**config.mk**
```make
export PLATFORM = ihp-sg13g2
export DESIGN_NAME = trng_harvest_ctrl
export DESIGN_NICKNAME = d
export VERILOG_FILES = /design/src/rtl/trng_ctrl_pkg.sv /design/src/rtl/trng_byte_fifo.sv /design/src/rtl/trng_harvest_ctrl.sv
export SDC_FILE = /design/constraint.sdc
export NUM_CORES = 1
export LEC_CHECK = 0
export BUFFER_PORTS_ARGS = -buffer_cell sg13g2_buf_2
export CAP_MARGIN = 0
export CORE_UTILIZATION = 35
export DETAILED_ROUTE_END_ITERATION = 10
export PLACE_DENSITY = 0.5
export RECOVER_POWER = 25
export SYNTH_ARGS = -nofsm -noshare
export SYNTH_HDL_FRONTEND = slang
export SYNTH_SLANG_ARGS = --single-unit
```
**constraint.sdc**
```tcl
create_clock -name i_clk -period 2.7 [get_ports i_clk]
set_clock_uncertainty 0.2 [all_clocks]
set_input_delay 0.27 -clock i_clk [delete_from_list [all_inputs] [get_ports i_clk]]
set_output_delay 0.27 -clock i_clk [all_outputs]
set_load 0.01 [all_outputs]
```
**src/rtl/trng_ctrl_pkg.sv**
```systemverilog
// Shared state encoding and von Neumann pair decode constants for the TRNG harvest controller.
package trng_ctrl_pkg;

    typedef enum logic [1:0] {
        ST_IDLE   = 2'd0,
        ST_WARMUP = 2'd1,
        ST_SAMPLE = 2'd2,
        ST_ERROR  = 2'd3
    } state_t;

    // Pairs are written {first, second}; only the unequal pairs yield a bit.
    localparam logic [1:0] VN_PAIR_01 = 2'b01;
    localparam logic [1:0] VN_PAIR_10 = 2'b10;
    localparam logic       VN_BIT_01  = 1'b0;
    localparam logic       VN_BIT_10  = 1'b1;

endpackage

```
**src/rtl/trng_byte_fifo.sv**
```systemverilog
// Small synchronous byte FIFO with flush; head reads as 0x00 while empty.
module trng_byte_fifo #(
    parameter int DEPTH = 4
) (
    input  logic                       i_clk,
    input  logic                       i_rst_n,
    input  logic                       i_push,
    input  logic                       i_pop,
    input  logic                       i_flush,
    input  logic [7:0]                 i_data,
    output logic [7:0]                 o_head,
    output logic [$clog2(DEPTH):0]     o_level,
    output logic                       o_full,
    output logic                       o_empty
);
    localparam int PW = $clog2(DEPTH);
    localparam int LW = PW + 1;

    logic [7:0]    r_mem [DEPTH];
    logic [PW-1:0] r_wptr;
    logic [PW-1:0] r_rptr;
    logic [LW-1:0] r_level;
    logic          w_do_push;
    logic          w_do_pop;

    assign o_full    = (r_level == LW'(DEPTH));
    assign o_empty   = (r_level == '0);
    assign o_level   = r_level;
    assign o_head    = o_empty ? 8'h00 : r_mem[r_rptr];
    // A pop on a full FIFO frees the slot only; the waiting push lands next cycle.
    assign w_do_push = i_push && !o_full;
    assign w_do_pop  = i_pop && !o_empty;

    always_ff @(posedge i_clk or negedge i_rst_n) begin
        if (!i_rst_n) begin
            r_wptr  <= '0;
            r_rptr  <= '0;
            r_level <= '0;
        end else if (i_flush) begin
            r_wptr  <= '0;
            r_rptr  <= '0;
            r_level <= '0;
        end else begin
            if (w_do_push) r_wptr <= r_wptr + PW'(1);
            if (w_do_pop)  r_rptr <= r_rptr + PW'(1);
            case ({w_do_push, w_do_pop})
                2'b10:   r_level <= r_level + LW'(1);
                2'b01:   r_level <= r_level - LW'(1);
                default: r_level <= r_level;
            endcase
        end
    end

    always_ff @(posedge i_clk) begin
        if (w_do_push && !i_flush) r_mem[r_wptr] <= i_data;
    end

endmodule

```
**src/rtl/trng_harvest_ctrl.sv**
```systemverilog
// Sequences trng_top: warm-up, fixed-rate sampling, XOR fold, optional von Neumann
// debias, byte packing into a FIFO, and a repetition-count health test.
module trng_harvest_ctrl import trng_ctrl_pkg::*; #(
    parameter int WARMUP_CYCLES = 64,
    parameter int SAMPLE_DIV    = 4,
    parameter int RC_LIMIT      = 16,
    parameter int FIFO_DEPTH    = 4
) (
    input  logic                          i_clk,
    input  logic                          i_rst_n,
    input  logic                          i_start,
    input  logic                          i_stop,
    input  logic                          i_vn_en,
    input  logic                          i_clr_err,
    input  logic                          i_rd_pop,
    input  logic [7:0]                    i_trng_data,
    output logic                          o_trng_en,
    output logic [7:0]                    o_rnd_data,
    output logic                          o_rnd_valid,
    output logic [$clog2(FIFO_DEPTH):0]   o_fifo_level,
    output logic                          o_busy,
    output logic                          o_health_err
);
    localparam int WW = $clog2(WARMUP_CYCLES + 1);
    localparam int DW = $clog2(SAMPLE_DIV);

    state_t        r_state;
    logic          r_trng_en;
    logic          r_busy;
    logic          r_health_err;
    logic [WW-1:0] r_warm_cnt;
    logic [DW-1:0] r_div;
    logic          r_strobe;
    logic [7:0]    r_rc_cnt;
    logic          r_last_raw;
    logic          r_vn_have;
    logic          r_vn_first;
    logic          r_vn_prev;
    logic [7:0]    r_pack;
    logic [2:0]    r_pack_cnt;
    logic          r_byte_rdy;

    logic          w_full;
    logic          w_empty;
    logic          w_stall;
    logic          w_push;
    logic          w_proc;
    logic          w_raw;
    logic [7:0]    w_rc_next;
    logic          w_trip;
    logic          w_stop;
    logic          w_vn_clr;
    logic          w_vn_have_eff;
    logic [1:0]    w_pair;
    logic          w_bit_en;
    logic          w_bit;

    // A completed byte that cannot enter a full FIFO freezes the divider and health test.
    assign w_stall       = r_byte_rdy && w_full;
    assign w_push        = r_byte_rdy && !w_full;
    assign w_proc        = r_strobe && !r_byte_rdy && (r_state == ST_SAMPLE);
    assign w_raw         = ^i_trng_data;
    assign w_rc_next     = (r_rc_cnt != 8'd0 && w_raw == r_last_raw) ? r_rc_cnt + 8'd1 : 8'd1;
    assign w_trip        = w_proc && (w_rc_next == 8'(RC_LIMIT));
    assign w_stop        = i_stop && (r_state == ST_WARMUP || r_state == ST_SAMPLE);
    assign w_vn_clr      = (i_vn_en != r_vn_prev);
    assign w_vn_have_eff = r_vn_have && !w_vn_clr;
    assign w_pair        = {r_vn_first, w_raw};

    always_comb begin
        w_bit_en = 1'b0;
        w_bit    = w_raw;
        if (w_proc && !w_trip) begin
            if (!i_vn_en) begin
                w_bit_en = 1'b1;
            end else if (w_vn_have_eff) begin
                w_bit_en = (w_pair == VN_PAIR_01) || (w_pair == VN_PAIR_10);
                w_bit    = (w_pair == VN_PAIR_10) ? VN_BIT_10 : VN_BIT_01;
            end
        end
    end

    always_ff @(posedge i_clk or negedge i_rst_n) begin
        if (!i_rst_n) begin
            r_state      <= ST_IDLE;
            r_trng_en    <= 1'b0;
            r_busy       <= 1'b0;
            r_health_err <= 1'b0;
            r_warm_cnt   <= '0;
            r_div        <= '0;
            r_strobe     <= 1'b0;
            r_rc_cnt     <= 8'd0;
            r_last_raw   <= 1'b0;
            r_vn_have    <= 1'b0;
            r_vn_first   <= 1'b0;
            r_vn_prev    <= 1'b0;
            r_pack       <= 8'd0;
            r_pack_cnt   <= 3'd0;
            r_byte_rdy   <= 1'b0;
        end else begin
            r_vn_prev <= i_vn_en;
            r_strobe  <= 1'b0;
            if (w_push) r_byte_rdy <= 1'b0;
            if (w_bit_en) begin
                r_pack     <= {w_bit, r_pack[7:1]};
                r_pack_cnt <= r_pack_cnt + 3'd1;
                if (r_pack_cnt == 3'd7) r_byte_rdy <= 1'b1;
            end
            case (r_state)
                ST_IDLE: begin
                    if (i_start && !i_stop) begin
                        r_state    <= ST_WARMUP;
                        r_warm_cnt <= '0;
                        r_trng_en  <= 1'b1;
                        r_busy     <= 1'b1;
                    end
                end
                ST_WARMUP: begin
                    if (w_stop) begin
                        r_state   <= ST_IDLE;
                        r_trng_en <= 1'b0;
                        r_busy    <= 1'b0;
                    end else if (r_warm_cnt == WW'(WARMUP_CYCLES - 1)) begin
                        r_state <= ST_SAMPLE;
                        r_div   <= '0;
                    end else begin
                        r_warm_cnt <= r_warm_cnt + WW'(1);
                    end
                end
                ST_SAMPLE: begin
                    if (w_stop || w_trip) begin
                        r_state    <= w_stop ? ST_IDLE : ST_ERROR;
                        r_trng_en  <= 1'b0;
                        r_busy     <= 1'b0;
                        r_div      <= '0;
                        r_rc_cnt   <= 8'd0;
                        r_vn_have  <= 1'b0;
                        r_pack_cnt <= 3'd0;
                        r_byte_rdy <= 1'b0;
                        if (!w_stop) r_health_err <= 1'b1;
                    end else begin
                        if (!w_stall) begin
                            r_div    <= (r_div == DW'(SAMPLE_DIV - 1)) ? '0 : r_div + DW'(1);
                            r_strobe <= (r_div == DW'(SAMPLE_DIV - 1));
                        end
                        if (w_vn_clr) r_vn_have <= 1'b0;
                        if (w_proc) begin
                            r_last_raw <= w_raw;
                            r_rc_cnt   <= w_rc_next;
                            if (i_vn_en) begin
                                r_vn_have  <= !w_vn_have_eff;
                                r_vn_first <= w_raw;
                            end
                        end
                    end
                end
                ST_ERROR: begin
                    if (i_clr_err) begin
                        r_state      <= ST_IDLE;
                        r_health_err <= 1'b0;
                    end
                end
            endcase
        end
    end

    trng_byte_fifo #(
        .DEPTH (FIFO_DEPTH)
    ) u_fifo (
        .i_clk   (i_clk),
        .i_rst_n (i_rst_n),
        .i_push  (w_push),
        .i_pop   (i_rd_pop),
        .i_flush (w_trip),
        .i_data  (r_pack),
        .o_head  (o_rnd_data),
        .o_level (o_fifo_level),
        .o_full  (w_full),
        .o_empty (w_empty)
    );

    assign o_rnd_valid  = !w_empty;
    assign o_trng_en    = r_trng_en;
    assign o_busy       = r_busy;
    assign o_health_err = r_health_err;

endmodule

```
**After elaboration in Yosys (flattened, before gate mapping)**

Memory sizes are Yosys's and may differ from the RTL's.
Cells that the tools add are included.
W data, S select, Z words.

- $add $sub $neg: 8
- $mul: 0
- Divide/modulo/power cells: 0
- Magnitude comparators: 0
- Equal/unequal tests: 24
- Shift-type cells: 0
- Multiplexer cells: 59
- Bitwise gates (word level): 1
- Reduce and logical (&&, ||, !) cells: 43

Operators with widths:

| kind | count |
|---|---|
| $mux W8 | 4 |
| $mux W2 | 15 |
| $mux W1 | 27 |
| $reduce_and A4 Y1 | 6 |
| $mux W7 | 3 |
| $pmux W7 S2 | 1 |
| $logic_and A1 B1 Y1 | 13 |
| $mux W3 | 4 |
| $ne A2 B2 Y1 const B | 6 |
| $reduce_bool A2 Y1 | 6 |
| $eq A2 B2 Y1 const B | 5 |
| $add A8 B1 Y8 const B | 1 |
| $eq A8 B5 Y1 const B | 1 |
| $pmux W2 S4 | 1 |
| $reduce_bool A8 Y1 | 1 |
| $reduce_xor A8 Y1 | 1 |
| $add A7 B1 Y7 const B | 1 |
| $eq A7 B6 Y1 const B | 1 |
| $logic_not A1 Y1 | 7 |
| $add A2 B1 Y2 const B | 3 |
| $add A3 B1 Y3 const B | 2 |
| $eq A2 B1 Y1 const B | 3 |
| $eq A3 B3 Y1 const B | 2 |
| $ne A3 B2 Y1 const B | 2 |
| 15 further kinds | 19 |

- Bits in registers: 45
- Bits in latches: 0
- Bits in writable memories: 32
- Bits in read-only memories: 0
- Word-level logic and storage cells: 153
- Memories: 1

Memories:

| memory | depth | bits a word | rd ports | clocked after Yosys merged registers in | wr ports | RTL line | text |
|---|---|---|---|---|---|---|---|
| u_fifo.r_mem | 4 | 8 | 1 | 0 | 1 | trng_byte_fifo.sv:19 | `logic [7:0] r_mem [DEPTH];` |

**Logic depth before layout (Yosys ltp)**

Gate-level depths: netlist (run 1).

- Depth after elaboration: 12
- Depth in mapped cells: 9
- Gate-level depth less buffers: 7

**Cells and area by module**

A second synthesis (run 1) with hierarchy kept.

- Cell total of the unflattened synthesis: 380
- Area total of the unflattened synthesis: 7,362.5 µm²

Modules (own cells, without submodules):

| module | times used | cells an instance | area each (µm²) |
|---|---|---|---|
| trng_harvest_ctrl | 1 | 240 | 3,926.1 |
| trng_byte_fifo | 1 | 140 | 3,436.5 |

**Least setup slack after synthesis (run 1)**

Ideal clock, no wire load.

- Path type: input to register
- From: input port i_trng_data[4]
- To: register r_pack[7]
- Library setup time: 123 ps
- Data arrival time: 1,561 ps
- Data required time: 2,377 ps
- Slack: 816 ps
- Stages: 7
- Buffers on the path: 1
- Cell sequence: xnor2_1 -> xnor2_1 -> xnor2_1 -> mux2_1 -> a221oi_1 -> buf_8 -> mux2_2

- Word-level cells in the longest chain between the ends: 9
- Elaborated cells between the ends (all ways): 18

Ends and longest elaborated chain:

| what | RTL line | text |
|---|---|---|
| start: declaration | trng_harvest_ctrl.sv:16 | `input logic [7:0] i_trng_data,` |
| $reduce_xor A8 Y1 (*) | trng_harvest_ctrl.sv:62 | `assign w_raw = ^i_trng_data;` |
| $eq A1 B1 Y1 | trng_harvest_ctrl.sv:63 | `assign w_rc_next = (r_rc_cnt != 8'd0 && w_raw == r_last_raw) ? r_rc_cnt + 8'd1 : 8'd1;` |
| $logic_and A1 B1 Y1 | trng_harvest_ctrl.sv:63 |  |
| $mux W8 | trng_harvest_ctrl.sv:63 |  |
| $eq A8 B5 Y1 | trng_harvest_ctrl.sv:64 | `assign w_trip = w_proc && (w_rc_next == 8'(RC_LIMIT));` |
| $logic_and A1 B1 Y1 | trng_harvest_ctrl.sv:64 |  |
| $logic_not A1 Y1 | trng_harvest_ctrl.sv:73 | `if (w_proc && !w_trip) begin` |
| $logic_and A1 B1 Y1 | trng_harvest_ctrl.sv:73 |  |
| $mux W1 | trng_harvest_ctrl.sv:73 |  |
| end signal: assignment | trng_harvest_ctrl.sv:105 | `r_pack <= {w_bit, r_pack[7:1]};` |
| end: declaration | trng_harvest_ctrl.sv:39 | `logic [7:0] r_pack;` |

Mark *: on every way between the ends. The rest lies on a longest branch, timed or not.
A chain may end at the register's enable or synchronous reset.

**Final worst setup path (run 1)**

- From: input port i_trng_data[4]
- To: register r_pack[1]

- Word-level cells in the longest chain between the ends: 9
- Elaborated cells between the ends (all ways): 14

Ends and longest elaborated chain:

| what | RTL line |
|---|---|
| $reduce_xor A8 Y1 (*) | trng_harvest_ctrl.sv:62 |
| $eq A1 B1 Y1 | trng_harvest_ctrl.sv:63 |
| $logic_and A1 B1 Y1 | trng_harvest_ctrl.sv:63 |
| $mux W8 | trng_harvest_ctrl.sv:63 |
| $eq A8 B5 Y1 | trng_harvest_ctrl.sv:64 |
| $logic_and A1 B1 Y1 | trng_harvest_ctrl.sv:64 |
| $logic_not A1 Y1 | trng_harvest_ctrl.sv:73 |
| $logic_and A1 B1 Y1 | trng_harvest_ctrl.sv:73 |
| $mux W1 (*) | trng_harvest_ctrl.sv:73 |

Marked as above.

==> metrics.log, run 1 <==
[metrics] clock buffer count from CTS: 17
[metrics] internal cell power: between 2 and 3 mW
[metrics] layout-stage area growth over the synthesis result: 18.1%
[metrics] sequential share of power: 0.499
[metrics] CTS root buffer: sg13g2_buf_8
[metrics] wire length of the first global-routing pass: around 18000 um
[metrics] detailed-route via count: roughly 2700
[metrics] mean area per synthesized cell: around 20 um^2
[metrics] Ant. Diodes: 0
[metrics] clk slew on worst S/H paths: 0.03 ns
[metrics] RD Place Congestion: 0.469
[metrics] pin count of the biggest net entering global routing: 17
[metrics] worst vdd rail ir drop: between 2000 and 2500 uV
[metrics] RSZ-0062 raised after global routing: no
[metrics] Buffers on Ports: 29
[metrics] post-synth design cell area: between 7000 and 8000 um^2
[metrics] Slew Limit Headroom: 0.777
[metrics] max-fanout violation count: 1
[metrics] Initial DRT Pass Iterations: 4
[metrics] area share of the largest cell type after synthesis: 0.534
[metrics] hold bufs inserted after CTS: 1
[metrics] Yosys cell types: 30
[metrics] data arrival time at the worst-slack endpoint: between 1.5 and 2 ns
[metrics] Resized cells post-CTS: 0
[metrics] fillers: 1184
[metrics] count of boundary I/O pins: 30
[metrics] number of cells on the worst hold path: 4
[metrics] number of tap cells added at floorplan: 0
[metrics] final sum of negative setup slack: 0 ns
[metrics] initial standard-cell utilization of the core: 0.357
[metrics] commonest cells in the synthesized netlist: sg13g2_dfrbpq_1 (77), sg13g2_mux2_1 (35), sg13g2_o21ai_1 (33), sg13g2_a21oi_1 (21)
[metrics] antenna violations before repair: 0
[metrics] core box area: between 15000 and 20000 um^2
[metrics] cell repeated most along the worst path: sg13g2_xnor2_1
[metrics] sequential standard cell area: between 3000 and 4000 um^2
[metrics] dpl hpwl: about 8200 um
[metrics] top-count cell post-synth: sg13g2_dfrbpq_1
[metrics] outcome: finished, violations left
[metrics] Rows: 37
[metrics] H-tree lvl count: 4
[metrics] hold slack final: ~0.037 ns
[metrics] sw frac: 0.184
[metrics] overflow left after global routing: 0
[metrics] area used by multi-input combinational logic: 3090 um^2
[metrics] Final ANT Viol Nets: 0
[metrics] count of clock tree sinks: 77
[metrics] count of final max-slew check failures: 0
[metrics] kind of start point of the critical path: input port
[metrics] final hold viol count: 0
[metrics] Worst Tran Pin Value: approximately 0.56 ns
[metrics] Critical Setup Path Class: in2reg
[metrics] number of maximum-capacitance constraint violations: 0
[metrics] share of power burned in the clock network: 0.373
[metrics] maximum fanout along the worst path: 8
[metrics] Die X: between 150 and 200 um
[metrics] Mapped Cells: 362
[metrics] Max Buffers Root-to-Sink: 2
[metrics] slowest stage cell on the critical path: sg13g2_a221oi_1
[metrics] total length of routed wires: between 10000 and 15000 um
[metrics] #FFs+latches synth: between 70 and 80
[metrics] worst skew pair latency: just under 0.3 ns
[metrics] total buffers and inverters traversed by the critical path: 2
[metrics] leakage power summed over all cells: between 700 and 800 nW
[metrics] final worst path period share: 0.722
[metrics] timing-limited maximum frequency: 0.513 GHz
[metrics] failing checks: max-fanout violations
[metrics] Gate power share: 0.128
[metrics] worst reg-to-reg path cell count: 7
[metrics] power density over the cells: 406 nW/um^2
[metrics] synth top area cells: sg13g2_dfrbpq_1 (53%), sg13g2_mux2_1 (9.0%), sg13g2_mux4_1 (4.3%)
[metrics] primary flip-flop cell chosen by synthesis mapping: sg13g2_dfrbpq_1
[metrics] gate family responsible for the most delay along the worst path: XOR/XNOR gates
[metrics] Req. time, crit path: approximately 2.7 ns
[metrics] Synth area leader: sg13g2_dfrbpq_1
[metrics] detailed-route DRC error count: 0
[metrics] share of post-route cells with drive strength above 1: 0.121
[metrics] worst min-delay path category: in2reg
[metrics] Max stage delay on crit path: about 0.40 ns
[metrics] series of cell instances along the critical path: buf_2 > xnor2_1 > xnor2_1 > xnor2_1 > mux2_1 > a221oi_1 > buf_2 > mux2_2
[metrics] power dissipated by switching net loads: slightly above 0.6 mW
[metrics] DIE AREA: 31300 um^2
[metrics] time the final worst path needs with I/O delays and setup: between 1.5 and 2 ns
[metrics] via count of the first global-routing pass: ~3000
[metrics] vertical die dimension: around 180 um
[metrics] count of buffers added by post-CTS timing repair for setup: 0
[metrics] Crit. End Element: register
[metrics] DRC marker count from the first detailed-route iteration: ~130
[metrics] clock tree from TritonCTS: done
[metrics] Total Routing Usage GR: 0.0521
[metrics] warning count from the yosys run: 1
[metrics] endpoints failing setup: 0
[metrics] Via density: around 6.1
[metrics] critical path depth: 8
[metrics] NumNets Final: ~460
[metrics] Seq/Total Area, Yosys: 0.534
[metrics] per-cell routed wire length: 25.1 um
[layer usage]
layer / part of all wire / global-route usage / routed length, um
Metal2: 0.55 / 0.130 / 6210
Metal3: 0.44 / 0.0834 / 4960
Metal4: 0.0057 / 0 / 64
Metal5: 0 / 0 / 0
[worst paths after layout]
check	start	to	slack, ns
setup reg to reg	r_rc_cnt[0]$_DFFE_PN0P_	r_vn_first$_DFFE_PN0P_	0.84
min in group asynchronous	i_rst_n	r_warm_cnt[6]$_DFFE_PN0P_	0.12
setup / recovery	i_trng_data[4]	r_pack[1]$_DFFE_PN0P_	0.75
hold / removal	i_clr_err	o_health_err$_DFFE_PN0P_	0.04
max in group asynchronous	i_rst_n	r_pack[6]$_DFFE_PN0P_	1.63
hold reg to reg	r_div[1]$_DFFE_PN0P_	r_strobe$_DFF_PN0_	0.08
[stage by stage]
step	cells	util	total power [mW]	instance area, um^2	worst slack (ns)
floorplan	393	-	2.02	7290	0.816
global placement	426	0.382	2.14	7560	0.508
detailed placement	426	0.382	2.14	7560	0.463
CTS	447	0.421	3.43	8350	0.765
global route	447	0.421	3.52	8340	0.591
finish	447	0.421	3.39	8340	0.751
[final cells by class]
cell class | instances | area share
clock buffer | 17 | 0.0898
timing repair buffer | 45 | 0.0463
tie | 32 | 0.0278
sequential | 77 | 0.452
clock inverter | 3 | 0.00196
inverter | 18 | 0.0117
multi-input combinational | 255 | 0.370
[tightest hold or removal path, cell delays in order]
cell	delay (ns)
sg13g2_buf_2	0.06
sg13g2_nand2_1	0.05
sg13g2_a21oi_1	0.08
sg13g2_nor2_1	0.04
[state kept, by name, indices dropped and copies added (netlist names), 2 cells and up]
name,count
u_fifo.o_level,3
r_div,2
u_fifo.r_rptr,2
u_fifo.r_wptr,2
r_state,2
u_fifo.r_mem,32
r_pack,8
r_warm_cnt,7
r_rc_cnt,8
r_pack_cnt,3
[kinds of logic after synthesis]
logic type | after synthesis | synth area share
compound gates | 65 | 0.0889
xor+xnor | 18 | 0.0370
buf+inv | 29 | 0.0275
flops | 77 | 0.534
mux | 52 | 0.159
other cells | 1 | 0.00103
simple gates | 120 | 0.153
[placed cells by master (no fill, tap or decap), types with 3 or more instances in the layout]
cell type and instances:
sg13g2_mux4_1 8, sg13g2_or2_1 3, sg13g2_nand4_1 3, sg13g2_nand3_1 14, sg13g2_mux2_2 9, sg13g2_a21oi_1 21, sg13g2_o21ai_1 33, sg13g2_nor3_1 13
sg13g2_buf_16 16, sg13g2_dfrbpq_1 77, sg13g2_nor2b_1 17, sg13g2_a21o_1 6, sg13g2_tiehi 32, sg13g2_nand2b_1 9, sg13g2_buf_2 28, sg13g2_xor2_1 3
sg13g2_xnor2_1 15, sg13g2_inv_1 21, sg13g2_buf_1 16, sg13g2_nor2_1 18, sg13g2_and4_1 3, sg13g2_nor4_1 4, sg13g2_nand2_1 18, sg13g2_mux2_1 35
sg13g2_and2_1 11, sg13g2_a22oi_1 3, sg13g2_nand3b_1 3
[power by group through the flow]
stage	clock network (mW)	logic [mW]	registers, mW
5_1_grt	1.34	0.475	1.70
2_1_floorplan	0	0.335	1.69
4_1_cts	1.29	0.441	1.69
6_report	1.27	0.434	1.69
3_5_place_dp	0	0.439	1.70
3_3_place_gp	0	0.437	1.70
Power figures use the tool's default switching activity.
==> inputs of run 2 (changes only) <==
Settings changed: ABC_AREA set to 1.
Clock period 2.7 ns to 2 ns, I/O delays scaled along.
==> run 2 against run 1 <==
  * The run still ends with max-fanout violations unresolved
  * Clock power increased by 34%
  * Largest cell class unchanged
  * Register-to-register slack got worse by 0.66 ns
  * Via count increased by 18%
==> metrics.log, run 2 <==
[metrics] Critical Setup Path Class: reg2reg
[metrics] count of final max-slew check failures: 0 (unchanged)
[metrics] number of maximum-capacitance constraint violations: 0 (unchanged)
[metrics] kind of start point of the critical path: register
[metrics] Yosys cell types: 28 (-6.7%)
[metrics] CTS root buffer: sg13g2_buf_8
[metrics] NumNets Final: 594 (+29%)
[metrics] power density over the cells: 593 nW/um^2 (+46%)
[metrics] warning count from the yosys run: 1 (unchanged)
[metrics] failing checks: max-fanout violations
[metrics] clock buffer count from CTS: 17 (unchanged)
[metrics] DRC marker count from the first detailed-route iteration: 109 (-13%)
[metrics] Via density: 5.56 (-9.3%)
[metrics] per-cell routed wire length: 20.4 um (-19%)
[metrics] count of boundary I/O pins: 30 (unchanged)
[metrics] #FFs+latches synth: 77 (unchanged)
[metrics] RSZ-0062 raised after global routing: no
[metrics] share of power burned in the clock network: 0.334 (-0.039)
[metrics] leading cell type in the layout, fill and taps excluded: sg13g2_nand2_1
[metrics] timing-limited maximum frequency: about 0.55 GHz
[metrics] final worst path period share: 0.909
[metrics] Total Routing Usage GR: 0.0539 (+0.00182)
[metrics] worst min-delay path category: in2reg
[metrics] count of clock tree sinks: 77 (unchanged)
[metrics] internal cell power: 3.90 mW (+41%)
[metrics] outcome: finished, violations left
[metrics] leakage power summed over all cells: 764 nW (-0.50%)
[metrics] synth top area cells: sg13g2_dfrbpq_1 (52%), sg13g2_nand2_1 (8.3%), sg13g2_o21ai_1 (8.2%)
[metrics] Worst Tran Pin Value: 0.304 ns (-0.256 ns)
[metrics] fillers: 1232 (+4.1%)
[metrics] total length of routed wires: 11800 um (+5.1%)
[metrics] Gate power share: 0.191 (+0.063)
[metrics] Slew Limit Headroom: 0.879 (+0.102)
[metrics] Rows: 37 (unchanged)
[metrics] highest-count cells in the layout ignoring fill and taps: sg13g2_nand2_1 (83), sg13g2_dfrbpq_1 (77), sg13g2_o21ai_1 (66), sg13g2_inv_1 (62), sg13g2_nor2_1 (40)
[metrics] share of post-route cells with drive strength above 1: 0.107 (-0.0139)
[metrics] final worst slack: 0.182 ns (-0.569 ns)
[metrics] DP Area: 7780 um^2 (+2.9%)
[metrics] overflow left after global routing: 0 (unchanged)
[metrics] mean area per synthesized cell: 15.0 um^2 (-23%)
[metrics] power dissipated by switching net loads: 1.19 mW (+91%)
[metrics] antenna violations before repair: 0 (unchanged)
[metrics] dpl hpwl: 8920 um (+8.3%)
[metrics] sequential share of power: 0.474 (-0.025)
[metrics] endpoints failing setup: 0 (unchanged)
[metrics] core box area: 20100 um^2 (+1.4%)
[metrics] max-fanout violation count: 1 (unchanged)
[metrics] count of buffers added by post-CTS timing repair for setup: 0 (unchanged)
[metrics] register with the most flip-flops: u_fifo.r_mem
[metrics] via count of the first global-routing pass: 3410 (+16%)
[metrics] Seq/Total Area, Yosys: 0.519 (-0.0153)
[metrics] Post-Place Setup Slack: 0.0951 ns (-0.368 ns)
[metrics] Req. time, crit path: 1.97 ns (-0.70 ns)
[metrics] wire length of the first global-routing pass: 19900 um (+7.9%)
[metrics] clk slew on worst S/H paths: 0.03 ns (about the same)
[metrics] detailed-route via count: 3226 (+18%)
[metrics] Buffers on Ports: 29 (unchanged)
[metrics] initial standard-cell utilization of the core: 0.362 (+0.00562)
[metrics] Mapped Cells: 486 (+34%)
[metrics] DIE AREA: 32100 um^2 (+2.4%)
[metrics] Die X: 179 um (+1.2%)
[metrics] time the final worst path needs with I/O delays and setup: around 1.8 ns
[metrics] worst skew pair latency: 0.29 ns (about the same)
[metrics] worst vdd rail ir drop: 5910 uV (+190%)
[metrics] final core utilization: 0.428 (+0.00630)
[metrics] number of tap cells added at floorplan: 0 (unchanged)
[metrics] final sum of negative setup slack: 0 ns (unchanged)
[metrics] layout-stage area growth over the synthesis result: 18.0% (about the same)
[metrics] top-count cell post-synth: sg13g2_nand2_1
[metrics] pin count of the biggest net entering global routing: 17 (unchanged)
[metrics] Crit. End Element: register
[metrics] commonest cells in the synthesized netlist: sg13g2_nand2_1 (83), sg13g2_dfrbpq_1 (77), sg13g2_o21ai_1 (66), sg13g2_inv_1 (59), sg13g2_nor2_1 (40)
[metrics] H-tree lvl count: 4 (unchanged)
[metrics] sw frac: 0.234 (+0.0500)
[metrics] maximum fanout along the worst path: 8 (unchanged)
[metrics] Synth area leader: sg13g2_dfrbpq_1
[metrics] post-synth design cell area: 7270 um^2 (+3.0%)
[metrics] clock tree from TritonCTS: done
[metrics] area share of the largest cell type after synthesis: 0.519 (-0.0153)
[metrics] RD Place Congestion: 0.473 (+0.77%)
[metrics] Initial DRT Pass Iterations: 4 (unchanged)
[metrics] Largest register FFs: 32 (unchanged)
[metrics] data arrival time at the worst-slack endpoint: 1.79 ns (-0.13 ns)
[metrics] Final ANT Viol Nets: 0 (unchanged)
[metrics] detailed-route DRC error count: 0 (unchanged)
[metrics] Max Buffers Root-to-Sink: 2 (unchanged)
[metrics] Ant. Diodes: 0 (unchanged)
[metrics] largest registers ranked by flip-flop count: u_fifo.r_mem (32), r_pack (8), r_rc_cnt (8)
[metrics] Resized cells post-CTS: 0 (unchanged)
[metrics] primary flip-flop cell chosen by synthesis mapping: sg13g2_dfrbpq_1
[metrics] Final Instance Area: 8580 um^2 (+2.9%)
[metrics] vertical die dimension: 179 um (+1.2%)
[metrics] final hold viol count: 0 (unchanged)
-- run 2: worst paths after layout --
kind	startpoint	endpoint	slack (ns)	depth (start not counted)
min in group asynchronous	i_rst_n	r_warm_cnt[5]$_DFFE_PN0P_	0.29	2
setup / recovery	r_rc_cnt[1]$_DFFE_PN0P_	r_rc_cnt[4]$_DFFE_PN0P_	0.18	14
hold / removal	i_stop	o_busy$_DFFE_PN0P_	0.02	3
setup reg to reg	r_rc_cnt[1]$_DFFE_PN0P_	r_rc_cnt[4]$_DFFE_PN0P_	0.18	14
max in group asynchronous	i_rst_n	r_pack[1]$_DFFE_PN0P_	0.75	4
hold reg to reg	r_warm_cnt[6]$_DFFE_PN0P_	r_warm_cnt[6]$_DFFE_PN0P_	0.08	1
-- run 2: final cells by class --
| cell class | count | area (um^2) | area share |
|---|---|---|---|
| tie | 32 | 232 | 0.0271 |
| clock buffer | 17 | 749 | 0.0873 |
| timing repair buffer | 59 | 501 | 0.0584 |
| sequential | 77 | 3770 | 0.440 |
| clock inverter | 3 | 16.3 | 0.00190 |
| multi-input combinational | 331 | 2980 | 0.347 |
| inverter | 61 | 336 | 0.0391 |
-- run 2: cell families (layout without fill, tap and decap cells) --
group,after synthesis,after routing,synth area share
xor gates and xnor gates,21,21,0.0419
buffers and inverters,77,140,0.0709
AOI/OAI and AO/OA,105,105,0.132
and+or+nand+nor,205,205,0.235
other,1,32,0.000998
DFF,77,77,0.519
-- run 2: metrics by stage --
stage | cells | hold slack (ns) | power, mW
global placement | 557 | 0.0662 | 3.42
detailed placement | 557 | 0.0714 | 3.43
finish | 580 | 0.0171 | 5.09
floorplan | 517 | 0.0322 | 3.07
CTS | 580 | 0.00582 | 5.17
global route | 580 | 0.0128 | 5.37
-- run 2: power groups by stage --
stage	Combinational, mW	Sequential (mW)	Clock, mW
detailed placement	0.993	2.43	0
CTS	1.00	2.42	1.75
floorplan	0.652	2.42	0
finish	0.973	2.41	1.70
global placement	0.987	2.43	0
global route	1.13	2.43	1.81
-- run 2: critical path, cell delays in order, from the launching register on --
cell,delay [ns]
sg13g2_dfrbpq_1,0.20
sg13g2_nand2_2,0.08
sg13g2_nor2b_2,0.08
sg13g2_nand2_2,0.09
sg13g2_nor3_2,0.12
sg13g2_nand2_1,0.08
sg13g2_xor2_1,0.11
sg13g2_nand3_1,0.15
sg13g2_inv_2,0.05
sg13g2_nand2_2,0.10
sg13g2_nand2_2,0.08
sg13g2_nand2_2,0.07
sg13g2_nand2_2,0.09
sg13g2_buf_1,0.13
sg13g2_o21ai_1,0.07
-- run 2: repair_timing --
item | 4_1_cts | 5_1_grt
endpoints found under the setup margin | 0 | 1
hold buffers | 3 | 0
endpoints found under the hold margin | 6 | 0
-- run 2: per-layer routing --
| metal | GRT usage | wire length, um | vias to the layer above | part of all wire |
|---|---|---|---|---|
| Metal5 | 0 | 0 | - | 0 |
| Metal4 | 0 | 179 | 0 | 0.015 |
| Metal3 | 0.0876 | 5250 | 37 | 0.44 |
| Metal2 | 0.133 | 6380 | 1411 | 0.54 |
| Metal1 | - | - | 1778 | - |
==> inputs of run 3 (changes only) <==
Settings changed: HOLD_SLACK_MARGIN set to 0.06, SYNTH_HIERARCHICAL set to 1.
Clock period 2 ns to 2.1 ns, I/O delays scaled along.
==> run 3 against run 2 <==
  * Maximum frequency is 9.0% lower
  * Synthesized cell count rose by 2.9%
  * The run still ends with max-fanout violations unresolved
  * Combinational power hardly changed
  * Critical path depth is 1 lower
  * Register-to-register slack lost 0.08 ns
  * Setup slack lost 0.079 ns
  * Critical path type unchanged
  * Via count rose by 5.1%
  * Cell area rose by 4.1%
  * Cell count is 4.8% higher
  * Core utilization fell by 0.13 points
  * Count of clock-buffer cells in the layout is the same
==> metrics.log, run 3 <==
[metrics] warning count from the yosys run: 4 (+3)
[metrics] Via density: 5.58 (+0.30%)
[metrics] share of post-route cells with drive strength above 1: 0.132 (+0.0247)
[metrics] data arrival time at the worst-slack endpoint: 1.97 ns (+0.18 ns)
[metrics] total buffers and inverters traversed by the critical path: 2 (unchanged)
[metrics] RD Place Congestion: 0.497 (+5.1%)
[metrics] synth top area cells: sg13g2_dfrbpq_1 (50%), sg13g2_nand2_1 (8.6%), sg13g2_o21ai_1 (8.0%)
[metrics] leakage power summed over all cells: 792 nW (+3.7%)
[metrics] Synth area leader: sg13g2_dfrbpq_1
[metrics] DRC marker count from the first detailed-route iteration: 163 (+50%)
[metrics] vertical die dimension: 181 um (+1.2%)
[metrics] largest registers ranked by flip-flop count: u_fifo/r_mem (32), r_pack (8), r_rc_cnt (8)
[metrics] Req. time, crit path: 2.07 ns (+0.10 ns)
[metrics] detailed-route DRC error count: 0 (unchanged)
[metrics] pin count of the biggest net entering global routing: 17 (unchanged)
[metrics] final sum of negative setup slack: 0 ns (unchanged)
[metrics] clk slew on worst S/H paths: 0.03 ns (about the same)
[metrics] Final ANT Viol Nets: 0 (unchanged)
[metrics] CTS root buffer: sg13g2_buf_8
[metrics] via count of the first global-routing pass: 3503 (+2.7%)
[metrics] final hold viol count: 0 (unchanged)
[metrics] RSZ-0062 raised after global routing: yes
[metrics] H-tree lvl count: 4 (unchanged)
[metrics] top-count cell post-synth: sg13g2_nand2_1
[metrics] Mapped Cells: 500 (+2.9%)
[metrics] Seq/Total Area, Yosys: 0.504 (-0.0153)
[metrics] count of clock tree sinks: 77 (unchanged)
[metrics] slowest stage cell on the critical path: sg13g2_dlygate4sd3_1
[metrics] worst vdd rail ir drop: 4000 uV (-32%)
[metrics] endpoints failing setup: 0 (unchanged)
[metrics] sequential standard cell area: 3770 um^2 (unchanged)
[metrics] Critical Setup Path Class: reg2reg
[metrics] Worst Tran Pin Value: 0.243 ns (-0.0603 ns)
[metrics] worst skew pair latency: 0.29 ns (about the same)
[metrics] Initial DRT Pass Iterations: 4 (unchanged)
[metrics] Crit. End Element: register
[metrics] initial standard-cell utilization of the core: 0.357 (-0.00477)
[metrics] fillers: 1327 (+7.7%)
[metrics] Max Buffers Root-to-Sink: 2 (unchanged)
[metrics] worst min-delay path category: reg2reg
[metrics] Slew Limit Headroom: 0.903 (+0.0240)
[metrics] total length of routed wires: 13000 um (+10%)
[metrics] max-fanout violation count: 1 (unchanged)
[metrics] cell repeated most along the worst path: sg13g2_nand2_2
[metrics] Buffers on Ports: 29 (unchanged)
[metrics] number of maximum-capacitance constraint violations: 0 (unchanged)
[metrics] final worst path period share: 0.951 (+0.0420)
[metrics] failing checks: max-fanout violations
[metrics] per-cell routed wire length: 21.4 um (+5.2%)
[metrics] Total Routing Usage GR: 0.0562 (+0.00232)
[metrics] leading cell type in the layout, fill and taps excluded: sg13g2_nand2_1
[metrics] #FFs+latches synth: 77 (unchanged)
[metrics] layout-stage area growth over the synthesis result: 19.3%
[metrics] antenna violations before repair: 0 (unchanged)
[metrics] detailed-route via count: 3392 (+5.1%)
[metrics] Ant. Diodes: 0 (unchanged)
[metrics] kind of start point of the critical path: register
[metrics] clock buffer count from CTS: 17 (unchanged)
[metrics] Die X: 181 um (+1.2%)
[metrics] register with the most flip-flops: u_fifo/r_mem
[metrics] Rows: 38 (+2.7%)
[metrics] commonest cells in the synthesized netlist: sg13g2_nand2_1 (89), sg13g2_dfrbpq_1 (77), sg13g2_o21ai_1 (66), sg13g2_inv_1 (60)
[metrics] time the final worst path needs with I/O delays and setup: 2.00 ns (+0.179 ns)
[metrics] final core utilization: 0.426 (-0.00130)
[metrics] area used by multi-input combinational logic: 3170 um^2 (+6.4%)
[metrics] gate family responsible for the most delay along the worst path: simple AND/OR/NAND/NOR gates
[metrics] NumNets Final: 622 (+4.7%)
[metrics] highest-count cells in the layout ignoring fill and taps: sg13g2_nand2_1 (87), sg13g2_dfrbpq_1 (77), sg13g2_o21ai_1 (66), sg13g2_inv_1 (63)
[metrics] outcome: finished, violations left
[metrics] overflow left after global routing: 0 (unchanged)
[metrics] count of final max-slew check failures: 0 (unchanged)
[metrics] series of cell instances along the critical path: nand2_2 > nor3_2 > nand2_2 > nor2b_2 > nand2_2 > xnor2_1 > buf_2 > nor2b_1 > nand2_2 > nand2_2 > nand2_1 > a21o_1 > dlygate4sd3_1
[metrics] timing-limited maximum frequency: 0.501 GHz (-9.0%)
[metrics] clock tree from TritonCTS: done
[metrics] post-synth design cell area: 7490 um^2 (+3.0%)
[metrics] primary flip-flop cell chosen by synthesis mapping: sg13g2_dfrbpq_1
[metrics] Largest register FFs: 32 (unchanged)
[metrics] core box area: 21000 um^2 (+4.4%)
[metrics] area share of the largest cell type after synthesis: 0.504 (-0.0153)
[metrics] power density over the cells: 552 nW/um^2 (-6.9%)
[metrics] number of tap cells added at floorplan: 0 (unchanged)
[metrics] dpl hpwl: 9920 um (+11%)
[metrics] Yosys cell types: 32 (+14%)
[metrics] wire length of the first global-routing pass: 21200 um (+6.5%)
[metrics] mean area per synthesized cell: 15.0 um^2 (+0.16%)
[metrics] count of boundary I/O pins: 30 (unchanged)
[metrics] Max stage delay on crit path: 0.37 ns (+0.17 ns)
[metrics] DIE AREA: 32900 um^2 (+2.4%)
[metrics] maximum fanout along the worst path: 5 (-3)
## run 3: changes by cell type in the layout (fill, tap and decap cells not counted), moves of 3 or more
cell	before	now
sg13g2_buf_2	21	27
sg13g2_buf_4	1	4
sg13g2_dlygate4sd3_1	3	7
sg13g2_nand2_1	83	87
sg13g2_nand3_1	20	24
sg13g2_nor2_1	40	35
sg13g2_nor2b_1	2	6
sg13g2_xor2_1	6	3
## run 3: layout make-up
class,instances,share of cell area
Inverter,62,0.0382
Sequential cell,77,0.422
Clock inverter,3,0.00183
Timing Repair Buffer,71,0.0735
Tie cell,32,0.0260
Clock buffer,17,0.0839
Multi-Input combinational cell,346,0.354
## run 3: worst paths after layout
check | start | to | slack (ns) | depth (start not counted)
max | r_rc_cnt[0]$_DFFE_PN0P_ | r_state[1]$_DFFE_PN0P_ | 0.10 | 13
min | r_warm_cnt[6]$_DFFE_PN0P_ | r_warm_cnt[6]$_DFFE_PN0P_ | 0.08 | 1
max reg2reg | r_rc_cnt[0]$_DFFE_PN0P_ | r_state[1]$_DFFE_PN0P_ | 0.10 | 13
min reg2reg | r_warm_cnt[6]$_DFFE_PN0P_ | r_warm_cnt[6]$_DFFE_PN0P_ | 0.08 | 1
max in group asynchronous | i_rst_n | r_pack[1]$_DFFE_PN0P_ | 0.77 | 4
min in group asynchronous | i_rst_n | r_warm_cnt[1]$_DFFE_PN0P_ | 0.40 | 2
## run 3: repair_timing
action / 4_1_cts / 5_1_grt
hold buffers: 7 / 0
resized for setup: 0 / 5
setup buffers: 0 / 4
endpoints found under the hold margin: 14 / 0
setup endpoints to repair: 0 / 12
## run 3: kinds of logic after synthesis
| kind of cell | synth area share |
|---|---|
| simple gates | 0.247 |
| compound gates | 0.128 |
| flops | 0.504 |
| buf+inv | 0.0739 |
| xor+xnor | 0.0368 |
| mux | 0.0102 |
| other cells | 0.000969 |
## run 3: stage by stage
stage	instances	worst slack (ns)	hold slack, ns	cell area (um^2)	power, mW
after CTS	604	0.0243	0.0851	8900	4.99
after floorplan	531	0.331	0.0422	7720	2.99
after global routing	608	-0.101	0.0934	8930	5.18
after detailed placement	577	-0.0172	0.0716	8020	3.32
final	608	0.103	0.0805	8930	4.93
after global placement	577	0.0408	0.0667	8020	3.31
## run 3: metal layers
metal | track usage | wire length [um]
Metal3 | 0.0904 | 5730
Metal2 | 0.140 | 7080
Metal4 | 0 | 205
Metal5 | 0 | 0
## run 3: power breakdown
| part | switching, mW | internal, mW |
|---|---|---|
| Clock | 0.487 | 1.14 |
| Sequential | 0.0977 | 2.23 |
| Combinational | 0.587 | 0.387 |
| Total | 1.17 | 3.76 |
